===== src/rtl/scs8hd_a2111oi_pipe.sv =====
// Lane-parallel AND-OR(-INVERT) decode feeding a STAGES-deep elastic pipeline.
// Optional power-good checking is built when SCS8HD_PG_CHECK_EN is defined.
module scs8hd_a2111oi_pipe #(
  parameter  int WIDTH  = 4,
  parameter  int N_A    = 2,
  parameter  int STAGES = 2,
  parameter  int MODE   = 0,
  localparam int OW     = $clog2(STAGES + 1)
) (
  input  logic                 CLK,
  input  logic                 RESET,
  input  logic                 IN_VALID,
  output logic                 IN_READY,
  input  logic [WIDTH*N_A-1:0] A,
  input  logic [WIDTH-1:0]     B1,
  input  logic [WIDTH-1:0]     C1,
  input  logic [WIDTH-1:0]     D1,
  output logic                 OUT_VALID,
  input  logic                 OUT_READY,
  output logic [WIDTH-1:0]     Y,
  output logic [OW-1:0]        OCC
`ifdef SCS8HD_PG_CHECK_EN
  ,
  input  logic                 vpwr,
  input  logic                 vgnd
`endif
);

  if (WIDTH < 1) begin : g_bad_width
    $error("WIDTH must be >= 1");
  end
  if (N_A < 1) begin : g_bad_na
    $error("N_A must be >= 1");
  end
  if (STAGES < 1) begin : g_bad_stages
    $error("STAGES must be >= 1");
  end
  if (MODE != 0 && MODE != 1) begin : g_bad_mode
    $error("MODE must be 0 or 1");
  end

  logic [WIDTH-1:0]  f;
  logic [WIDTH-1:0]  d_in;
  logic [WIDTH-1:0]  d_ld;
  logic [STAGES-1:0] valid_q;
  logic [STAGES-1:0] rdy;
  logic [WIDTH-1:0]  data_q [STAGES];
  logic              ld_x;

  for (genvar i = 0; i < WIDTH; i++) begin : g_lane
    assign f[i] = (&A[i*N_A +: N_A]) | B1[i] | C1[i] | D1[i];
  end

  assign d_in = (MODE == 0) ? ~f : f;

  // rdy_k = !valid_k | rdy_(k+1), unrolled so no comb chain through rdy
  for (genvar k = 0; k < STAGES; k++) begin : g_rdy
    assign rdy[k] = OUT_READY | ~(&valid_q[STAGES-1:k]);
  end

  assign IN_READY = rdy[0];
  assign OCC      = OW'($countones(valid_q));

  always_ff @(posedge CLK) begin
    if (RESET) begin
      valid_q <= '0;
      for (int k = 0; k < STAGES; k++) begin
        data_q[k] <= '0;
      end
    end else begin
      if (rdy[0]) begin
        valid_q[0] <= IN_VALID;
      end
      if (rdy[0] && IN_VALID) begin
        data_q[0] <= d_ld;
      end
      for (int k = 1; k < STAGES; k++) begin
        if (rdy[k]) begin
          valid_q[k] <= valid_q[k-1];
        end
        if (rdy[k] && valid_q[k-1]) begin
          data_q[k] <= ld_x ? {WIDTH{1'bx}} : data_q[k-1];
        end
      end
    end
  end

`ifdef SCS8HD_PG_CHECK_EN
  logic pg_bad;
  logic pg_fault;

  assign pg_bad = (vpwr !== 1'b1) || (vgnd !== 1'b0);

  // fault is sticky until a reset is taken with good power
  always_ff @(posedge CLK) begin
    if (RESET) begin
      pg_fault <= pg_bad;
    end else if (pg_bad) begin
      pg_fault <= 1'b1;
    end
  end

  assign ld_x      = pg_bad;
  assign d_ld      = pg_bad ? {WIDTH{1'bx}} : d_in;
  assign Y         = (pg_bad || pg_fault) ? {WIDTH{1'bx}}
                                          : data_q[STAGES-1];
  assign OUT_VALID = (pg_bad || pg_fault) ? 1'bx
                                          : valid_q[STAGES-1];
`else
  assign ld_x      = 1'b0;
  assign d_ld      = d_in;
  assign Y         = data_q[STAGES-1];
  assign OUT_VALID = valid_q[STAGES-1];
`endif

endmodule


===== config.mk =====
export PLATFORM = asap7
export DESIGN_NAME = scs8hd_a2111oi_pipe
export DESIGN_NICKNAME = d
export VERILOG_FILES = /design/src/rtl/scs8hd_a2111oi_pipe.sv
export SDC_FILE = /design/constraint.sdc
export NUM_CORES = 1
export LEC_CHECK = 0
export ABC_AREA = 1
export BUFFER_PORTS_ARGS = -buffer_cell BUFx2_ASAP7_75t_R
export CORE_ASPECT_RATIO = 0.9
export CORE_UTILIZATION = 40
export CORNER = TC
export CTS_CLUSTER_DIAMETER = 25
export DETAILED_ROUTE_END_ITERATION = 10
export PLACE_DENSITY = 0.66
export RECOVER_POWER = 100
export SKIP_LAST_GASP = 1
export SLEW_MARGIN = 30
export SYNTH_ARGS = -nofsm -noshare
export SYNTH_HDL_FRONTEND = slang
export SYNTH_SLANG_ARGS = --single-unit

===== constraint.sdc =====
# times in ps, capacitances in fF
create_clock -name CLK -period 260 [get_ports CLK]
set_input_delay 78 -clock CLK [delete_from_list [all_inputs] [get_ports CLK]]
set_output_delay 78 -clock CLK [all_outputs]
set_load 1 [all_outputs]

# Word-level counts from Yosys, hierarchy flattened
# Memories as Yosys holds them, arrays and structs flattened.
# Index checks and enable logic that the tools add are counted.
totals:
  romBits: 0
  mem_count: 1
  mem_bits_rw: 8
  reg_bits: 2
  latchBits: 0
  wordCells: 40
op_classes:
  mul: 0
  shifts: 0
  n_reduce_logical: 7
  n_addsub: 1
  mux: 10
  order_cmp: 0
  div_mod_pow: 0
  bitwise: 19
  eq_ne: 0
mem_list:
  columns: ["name", "words", "width", "rd", "rd_clocked_by_memory_dff", "wr", "line", "source"]
  rows:
  - ["data_q", 2, 4, 2, 0, 2, "47", "logic [WIDTH-1:0] data_q [STAGES];"]
ops:
  columns: ["op", "n"]
  rows:
  - ["$or 1x1->1", 16]
  - ["$reduce_and 2->1", 5]
  - ["$mux 1", 8]
  - ["$mux 4", 2]
  - ["$not 4->4", 1]
  - ["$add 1x1->2", 1]
  - ["$logic_and 1x1->1", 2]
  - ["$not 1->1", 2]

# Longest topological paths before layout
# Gate-level depths: netlist (run 1).
logic_depth:
  depth_word: 8
  ltp_mapped: 5
  depth_no_buf: 5

# Least setup slack after synthesis (run 1)
# Ideal clock, no wire load.
synth_timing:
  kind: "register -> output"
  startpoint: "register valid_q[1]"
  endpoint: "output port IN_READY"
  setup_slack_ps: 50.7
  arrival_time_ps: 131.3
  t_required_ps: 182.0
  path_stages_with_launch: 4
  path_cell_list: "DFFHQNx1 NOR2x1 AND2x2 INVx1"
synth_via:
  elab_chain_len: 3
synth_rtl:
  columns: ["item", "line", "source"]
  rows:
  - ["start, declared", "45", "logic [STAGES-1:0] valid_q;"]
  - ["start signal, assigned by index", "79", "valid_q[k] <= valid_q[k-1];"]
  - ["$reduce_and 2->1", "58", "assign rdy[k] = OUT_READY | ~(&valid_q[STAGES-1:k]);"]
  - ["$not 1->1", "58", null]
  - ["$or 1x1->1", "58", null]
  - ["end, declared", "13", "output logic IN_READY,"]
# Every way passes these cells.

# Worst setup path after layout (run 1)
layout_timing:
  startpoint: "register valid_q[1]"
  endpoint: "output port OCC[0]"
layout_via:
  elab_chain_len: 1
layout_rtl:
  columns: ["item", "line", "source"]
  rows:
  - ["$add 1x1->2 (implied by the code)", "62", "assign OCC = OW'($countones(valid_q));"]
  - ["end, declared", "21", "output logic [OW-1:0] OCC"]
# Every way passes these cells.

==> out/results.ini, run 1 <==
[layout]
nets=135
num_antenna_cells=0
final_cell_mix=37 x BUFx2, 11 x INVx1, 11 x NOR2x1
final_common_cell=BUFx2
area_growth_pct=39.2
drive_gt1_share_pct=45.5

[logic_synthesis]
synth_area_per_cell_um2=0.119
syn_nets=99
yosys.cell_types.count=15
synth-seq-area-share_pct=32.8
ys.warnings.count=1
syn_area_um2=8.89
syn_inst=75
ys_ff_latch=10

[setup_path]
r2r_end=data_q[0][6]$_SDFFCE_PN0P_
r2r_slack_ps=35
max_stage_delay_ps=57
worst_setup_path_start_kind=flop
crit_fanout=4
crit_buf_inv=2
rr_worst_depth=6
worstPathCellList=BUFx3, XOR2x2, BUFx2
worst_ep_arrival_time_ps=175
worstReg2RegStart=valid_q[0]$_SDFFE_PP0P_
path_delay_family=flip-flops
crit_type=reg -> out
crit_slowest_cell=DFFHQNx1
crit_path_end_kind=output port
path_depth=3
worst_ep_required_time_ps=182

[route]
vias_per_cell=4.63
drtIter0Drc=7
drc=0
dr.pass1.iters=2
via_count=657
ant_nets=0
wl_um=146
avgRoutedWirePerCell_um=1.03

[grt]
use_m4_pct=3.54
grt_usage_pct=4.50
grt.busiest_layer=M2
grt_pass1_vias=696
grt_start_max_net_pins=12
m3_usage_pct=7.42
grt_overflow=0
grt_first_pass_wirelength_um=261
m2_usage_pct=7.88

[worst_hold_path]
hold_end=data_q[0][1]$_SDFFCE_PN0P_
hold_class=reg -> reg
holdPathStages=1
hp-start=data_q[0][1]$_SDFFCE_PN0P_

[sta]
max_slew_margin_pct=68.6
setup-tns-final_ps=0
final_max_slew_viol_count=0
setup_viol=0
worst_slew_pin_slew_ps=100
layout_min_cycle_time_ps=253
skew_ps=1.92
timing.fmax_ghz=3.95
hold_violations=0
grt_setup_unrepaired=no
finalWorstSetupSlack_ps=6.60
period_share_pct=97.5

[pwr]
p_leak_nw=10.5
total_power_w=0.000105
power.density_mw_per_mm2=8480
combPwrFrac_pct=21.1
p_sw_w=0.0000281
pwr-share-clk_pct=33.1
seqPwrFrac_pct=45.8
swShare_pct=26.8
p_int_w=0.0000769
peakVddDrop_mv=3.34

[cts]
htree_num_levels=1
cts_tree=done
clkTransAtPathRegs_ps=20
clock-sinks=10
cts_buffer_depth=2
post_cts_resize_count=0
cts-root-buf=BUFx2
cts_inserted_buffers=3
hold_buffers=0
insertion_delay_ps=39

[floorplan]
die_area_um2=45.1
die_w_um=6.97
die_h_um=6.47
initial_core_util_pct=41.9
core_area_um2=21.2
pin_count=32
row_count=16

[job]
cap_viol_max_count=0

[placed_design]
preCtsSetupSlack_ps=12.5
gp_congestion=0.482
port_buffers=31
hpwl_um=129

[status]
outcome=completed

-- worst reg2reg max path, delay by kind of cell, from the launching register on --
kind / cells / stage delay, ps
buffers and inverters: 2 / 38
and+or+nand+nor: 2 / 46
AOI/OAI and AO/OA: 2 / 58
DFF: 1 / 70
-- how the worst max path moves through the flow --
| stage | start | endpoint | slack [ps] |
|---|---|---|---|
| CTS | valid_q[0]$_SDFFE_PP0P_ | IN_READY | 5 |
| finish | valid_q[1]$_SDFFE_PP0P_ | OCC[0] | 7 |
| detailed placement | OUT_READY | IN_READY | 12 |
| floorplan | valid_q[1]$_SDFFE_PP0P_ | IN_READY | 51 |
| global route | valid_q[1]$_SDFFE_PP0P_ | OCC[0] | 0.07 |
| global placement | OUT_READY | IN_READY | 14 |
-- sequential cells by signal, summed over array words and instances, names as in the netlist --
signal	cells
data_q	8
valid_q	2
-- cell families (layout without fill, tap and decap cells) --
family / Yosys count / in the layout / synth area share [%]
AND/OR/NAND/NOR: 30 / 30 / 34.1
AO/OA/AOI/OAI: 17 / 17 / 20.7
buffers and inverters: 17 / 52 / 10.7
flip-flops: 10 / 10 / 32.8
XOR/XNOR: 1 / 1 / 1.80
-- layout make-up --
type | count | area (um^2)
inverters | 12 | 0.569
flip-flops and latches | 10 | 2.92
well taps | 32 | 0.933
fillers | 132 | 8.85
multi-input cells | 48 | 4.97
clock buffers | 4 | 0.335
repair buffers | 36 | 2.65
-- Yosys cell counts --
| cell type | number | share of area [%] |
|---|---|---|
| NAND3x1 | 4 | 7.2 |
| OA21x2 | 2 | 2.3 |
| NOR2x2 | 2 | 3.3 |
| INVx4 | 1 | 0.98 |
| NAND2x1 | 9 | 8.9 |
| XOR2x2 | 1 | 1.8 |
| DFFHQNx1 | 10 | 33 |
| AO21x1 | 4 | 3.9 |
| AND2x2 | 5 | 4.9 |
| NOR2x1 | 10 | 9.8 |
| INVx1 | 10 | 4.9 |
| OAI21x1 | 10 | 13 |
| AOI21x1 | 1 | 1.3 |
| INVx2 | 1 | 0.66 |
| BUFx2 | 5 | 4.1 |
-- per-stage QoR --
step / cell area, um^2 / util [%] / hold slack (ps) / cells
detailed placement: 11.9 / 56.0 / 52.1 / 135
global route: 12.4 / 58.3 / 53.6 / 142
CTS: 12.3 / 58.0 / 51.9 / 140
floorplan: 8.89 / - / 50.1 / 75
global placement: 11.9 / 56.0 / 51.8 / 135
finish: 12.4 / 58.3 / 51.3 / 142
-- layer usage --
layer	routed length (um)	share of wire (%)
M3	61	42
M6	0	0
M7	0	0
M5	11	7.5
M4	21	14
M2	51	35
-- power by group through the flow --
stage	Combinational (W)	Sequential, W	Clock [W]
after floorplan	0.0000127	0.0000501	0
after CTS	0.0000225	0.0000481	0.0000351
final	0.0000222	0.0000480	0.0000348
after global placement	0.0000218	0.0000498	0
after detailed placement	0.0000221	0.0000499	0
after global routing	0.0000234	0.0000481	0.0000365
-- timing repair --
action / 4_1_cts / 5_1_grt
pin swaps: 0 / 1
setup buffers: 1 / 2
setup endpoints to repair: 1 / 1
Power figures use the tool's default switching activity.
==> run 2: changes to the inputs <==
--- a/config.mk
+++ b/config.mk
@@ -14,8 +14,10 @@
 export DETAILED_ROUTE_END_ITERATION = 10
 export PLACE_DENSITY = 0.66
 export RECOVER_POWER = 100
+export REMOVE_ABC_BUFFERS = 1
 export SKIP_LAST_GASP = 1
 export SLEW_MARGIN = 30
 export SYNTH_ARGS = -nofsm -noshare
 export SYNTH_HDL_FRONTEND = slang
 export SYNTH_SLANG_ARGS = --single-unit
+export TNS_END_PERCENT = 100
==> constraint.sdc (replaced) <==
# times in ps, capacitances in fF
create_clock -name CLK -period 290 [get_ports CLK]
set_input_delay 87 -clock CLK [delete_from_list [all_inputs] [get_ports CLK]]
set_output_delay 87 -clock CLK [all_outputs]
set_load 1 [all_outputs]
==> run 2 against run 1 <==
Global-route usage fell by 0.096 points. Die area did not move. Critical path depth rose by 1. Non-clock buffer count fell by 3. Via count fell by 1.5%. Clock skew fell by 0.38 ps. Sequential power fell by 9.8%. Design area fell by 2.9%. Flip-flop and latch count did not move. Final cell count fell by 2.8%. Setup slack improved by 17 ps. Core utilization fell by 1.7 points. Critical path type unchanged. Critical endpoint is now IN_READY. Largest cell class unchanged.
==> out/results.ini, run 2 (same netlist as run 1, synthesis figures left out) <==
[job]
cap_viol_max_count=0

[cts]
insertion_delay_ps=38
cts_buffer_depth=2
cts_tree=done
hold_buffers=0
cts_inserted_buffers=3
post_cts_resize_count=0
clkTransAtPathRegs_ps=17
cts-root-buf=BUFx2
htree_num_levels=1
postCtsSetupBuffers=0
clock-sinks=10

[layout]
final_common_cell=BUFx2
num_antenna_cells=0
nets=132
final_area_um2=12.0
largest_reg_flops=8
final_cell_mix=36 x BUFx2, 11 x INVx1, 11 x NOR2x1
fill_cells=135
largestRegisters=data_q x8, valid_q x2
area_growth_pct=35.1
stdcell_count=138
utilization_pct=56.6
top_register=data_q
drive_gt1_share_pct=43.4

[sta]
layout_min_cycle_time_ps=266
timing.fmax_ghz=3.75
skew_ps=1.54
hold_violations=0
max_slew_margin_pct=68.9
period_share_pct=91.8
final_max_slew_viol_count=0
hold_ws_ps=51.9
setup_viol=0
grt_setup_unrepaired=no
worst_slew_pin_slew_ps=99.5
setup-tns-final_ps=0

[grt]
grt_start_max_net_pins=12
m3_usage_pct=7.20
use_m4_pct=3.72
grt_usage_pct=4.40
grt_pass1_vias=699
grt.busiest_layer=M2
m2_usage_pct=7.81
grt_first_pass_wirelength_um=251
grt_overflow=0

[pwr]
power.density_mw_per_mm2=7080
p_leak_nw=9.98
peakVddDrop_mv=2.82

[placed_design]
hpwl_um=127
placed_cell_area_um2=11.9
gp_congestion=0.473
dp.cells=135
port_buffers=31

[floorplan]
die_h_um=6.47
core_area_um2=21.2
die_area_um2=45.1
initial_core_util_pct=41.9
row_count=16
die_w_um=6.97
pin_count=32

[setup_path]
crit_buf_inv=3
crit_fanout=4
crit_slowest_cell=DFFHQNx1
crit_path_end_kind=output port
max_stage_delay_ps=70
path_delay_family=flip-flops
crit_type=reg -> out
worstPathCellList=INVx4, AND2x2, INVx1, BUFx2
worst_ep_required_time_ps=203
worst_setup_path_start_kind=flop
worst_ep_arrival_time_ps=179

[route]
ant_nets=0
drc=0
vias_per_cell=4.69
avgRoutedWirePerCell_um=0.986
wl_um=136
wl_m4_um=22
dr.pass1.iters=2
routedLengthm2_um=43
drtIter0Drc=4
via_count=647
m3_length_um=58

[status]
outcome=completed

[worst_hold_path]
hold_class=reg -> reg

run 2: cell types whose count changed in the layout (fill, tap and decap cells not counted), sizes merged:
| cell | change |
|---|---|
| BUF | -4 |
run 2: through the flow:
step,worst slack [ps],total power [W]
after detailed placement,25.3,0.0000644
after global placement,26.2,0.0000642
final,23.7,0.0000851
after global routing,16.8,0.0000881
after floorplan,60.2,0.0000558
after CTS,22.7,0.0000862
run 2: power breakdown:
group / leakage (nW) / switching [W] / internal [W]
combinational: 7.57 / 0.00000964 / 0.00000931
sequential: 2.21 / 0.000000957 / 0.0000423
clock: 0.205 / 0.0000122 / 0.0000106
run 2: path summary, 6_finish.rpt:
kind / from / to / slack [ps] / cells after the start
hold / removal: data_q[0][3]$_SDFFCE_PN0P_ / data_q[0][3]$_SDFFCE_PN0P_ / 52 / 1
hold reg to reg: data_q[0][3]$_SDFFCE_PN0P_ / data_q[0][3]$_SDFFCE_PN0P_ / 52 / 1
setup reg to reg: valid_q[1]$_SDFFE_PP0P_ / data_q[0][6]$_SDFFCE_PN0P_ / 83 / 5
setup / recovery: valid_q[0]$_SDFFE_PP0P_ / IN_READY / 24 / 4
run 2: cell type report:
type                            count  area, um^2  area share (%)
Clock buffer                        3       0.219            1.82
Inverter                           12       0.569            4.73
Multi-Input combinational cell     48        4.97            41.4
Sequential cell                    10        2.92            24.3
Tap cell                           32       0.933            7.77
Timing Repair Buffer               33        2.41            20.0
run 2: worst register-to-register path, stage delays in order, from the launching register on:
cell      delay, ps
DFFHQNx1         56
BUFx2            31
OAI21x1          52
NOR2x2           21
NOR2x1           28
OAI21x1          14
run 2: routing by layer:
layer | share of wire (%) | vias to the layer above
M4 | 16 | 16
M3 | 43 | 37
M5 | 8.1 | 0
M7 | 0 | -
M2 | 32 | 303
M1 | - | 291
M6 | 0 | 0
==> run 3: changes to the inputs <==
--- a/config.mk
+++ b/config.mk
@@ -7,6 +7,7 @@
 export LEC_CHECK = 0
 export ABC_AREA = 1
 export BUFFER_PORTS_ARGS = -buffer_cell BUFx2_ASAP7_75t_R
+export CAP_MARGIN = 20
 export CORE_ASPECT_RATIO = 0.9
 export CORE_UTILIZATION = 40
 export CORNER = TC
==> constraint.sdc (replaced) <==
# times in ps, capacitances in fF
create_clock -name CLK -period 280 [get_ports CLK]
set_input_delay 84 -clock CLK [delete_from_list [all_inputs] [get_ports CLK]]
set_output_delay 84 -clock CLK [all_outputs]
set_load 1 [all_outputs]
==> run 3 against run 2 <==
Register-to-register slack got worse by 12 ps. Combinational power grew 4%. Flip-flop and latch count unchanged. Core utilization grew 0.55 points. Design area increased by 0.97%. Clock power is 42% higher. Largest power group unchanged. Final cell count rose by 0.72%. Hold slack about the same. Power grew 14%. Sequential share of layout area decreased by 0.23 points. Critical path depth is the same. Sequential power is 3% higher.
==> out/results.ini, run 3 (same netlist as run 1, synthesis figures left out) <==
[sta]
hold_violations=0
layout_min_cycle_time_ps=267
setup-tns-final_ps=0
setup_viol=0
worst_slew_pin_slew_ps=100
timing.fmax_ghz=3.75
max_slew_margin_pct=68.7
period_share_pct=95.2
skew_ps=2.15
final_max_slew_viol_count=0
grt_setup_unrepaired=no

[route]
via_count=650
vias_per_cell=4.68
avgRoutedWirePerCell_um=1.00
dr.pass1.iters=2
drc=0
ant_nets=0
drtIter0Drc=4
wl_um=139

[cts]
cts-root-buf=BUFx2
insertion_delay_ps=39
postCtsSetupBuffers=0
cts_inserted_buffers=3
clkTransAtPathRegs_ps=20
cts_buffer_depth=2
cts_tree=done
htree_num_levels=1
clock-sinks=10
hold_buffers=0
post_cts_resize_count=0

[floorplan]
row_count=16
pin_count=32
core_area_um2=21.2
die_area_um2=45.1
die_w_um=6.97
die_h_um=6.47
initial_core_util_pct=41.9

[layout]
final_cell_mix=36 x BUFx2, 11 x INVx1, 11 x NOR2x1
nets=132
final_common_cell=BUFx2
drive_gt1_share_pct=43.9
top_register=data_q
largestRegisters=data_q x8, valid_q x2
largest_reg_flops=8
utilization_pct=57.1
num_antenna_cells=0
area_growth_pct=36.4

[pwr]
power.density_mw_per_mm2=7960
peakVddDrop_mv=2.29
p_leak_nw=10.1

[setup_path]
max_stage_delay_ps=71
crit_slowest_cell=DFFHQNx1
crit_buf_inv=3
worstPathCellList=INVx4, AND2x2, INVx1, BUFx2
crit_type=reg -> out
worst_setup_path_start_kind=flop
crit_fanout=4
crit_path_end_kind=output port
path_delay_family=flip-flops
worst_ep_arrival_time_ps=183
worst_ep_required_time_ps=196

[placed_design]
port_buffers=31
hpwl_um=126
gp_congestion=0.472

[status]
outcome=completed

[grt]
grt_usage_pct=4.34
grt_first_pass_wirelength_um=251
grt_start_max_net_pins=12
grt_overflow=0
grt_pass1_vias=687

[job]
cap_viol_max_count=0

[worst_hold_path]
hold_class=reg -> reg

-- run 3: cell count changes in the layout (fill, tap and decap cells not counted) --
| cell | before | now |
|---|---|---|
| BUFx4f | 0 | 1 |
-- run 3: layout make-up --
cell class / count / area [um^2]
Inverter: 12 / 0.569
Sequential cell: 10 / 2.92
Multi-Input combinational cell: 48 / 4.97
Fill cell: 135 / 9.10
Tap cell: 32 / 0.933
Clock buffer: 4 / 0.335
Timing Repair Buffer: 33 / 2.41
-- run 3: metal layers --
layer	GRT usage (%)	routed length, um	up-vias
M1	-	-	292
M2	7.96	51	305
M3	6.92	54	37
M4	3.45	20	16
M5	3.54	12	0
M6	0	0	0
M7	0	0	-
-- run 3: metrics by stage --
stage          area, um^2   power, W  hold slack, ps  worst slack [ps]  cells
2_1_floorplan        8.53  0.0000578            50.1              53.2     70
3_3_place_gp         11.9  0.0000665            51.5              22.2    135
3_5_place_dp         11.9  0.0000667            52.4              20.5    135
4_1_cts              12.2  0.0000977            52.2              12.9    139
5_1_grt              12.1  0.0000999            53.5              7.81    139
6_report             12.1  0.0000966            51.9              13.4    139
-- run 3: final timing paths --
| path | start | to | cells past startpoint | slack [ps] |
|---|---|---|---|---|
| hold / removal | data_q[0][0]$_SDFFCE_PN0P_ | data_q[0][0]$_SDFFCE_PN0P_ | 1 | 52 |
| setup / recovery | valid_q[0]$_SDFFE_PP0P_ | IN_READY | 4 | 13 |
| setup reg to reg | valid_q[1]$_SDFFE_PP0P_ | data_q[0][4]$_SDFFCE_PN0P_ | 5 | 70 |
| hold reg to reg | data_q[0][0]$_SDFFCE_PN0P_ | data_q[0][0]$_SDFFCE_PN0P_ | 1 | 52 |
-- run 3: power breakdown --
| part | switching, W | leakage, nW | internal, W |
|---|---|---|---|
| Combinational | 0.0000100 | 7.57 | 0.00000964 |
| Clock | 0.0000148 | 0.341 | 0.0000175 |
| Sequential | 0.00000101 | 2.21 | 0.0000437 |
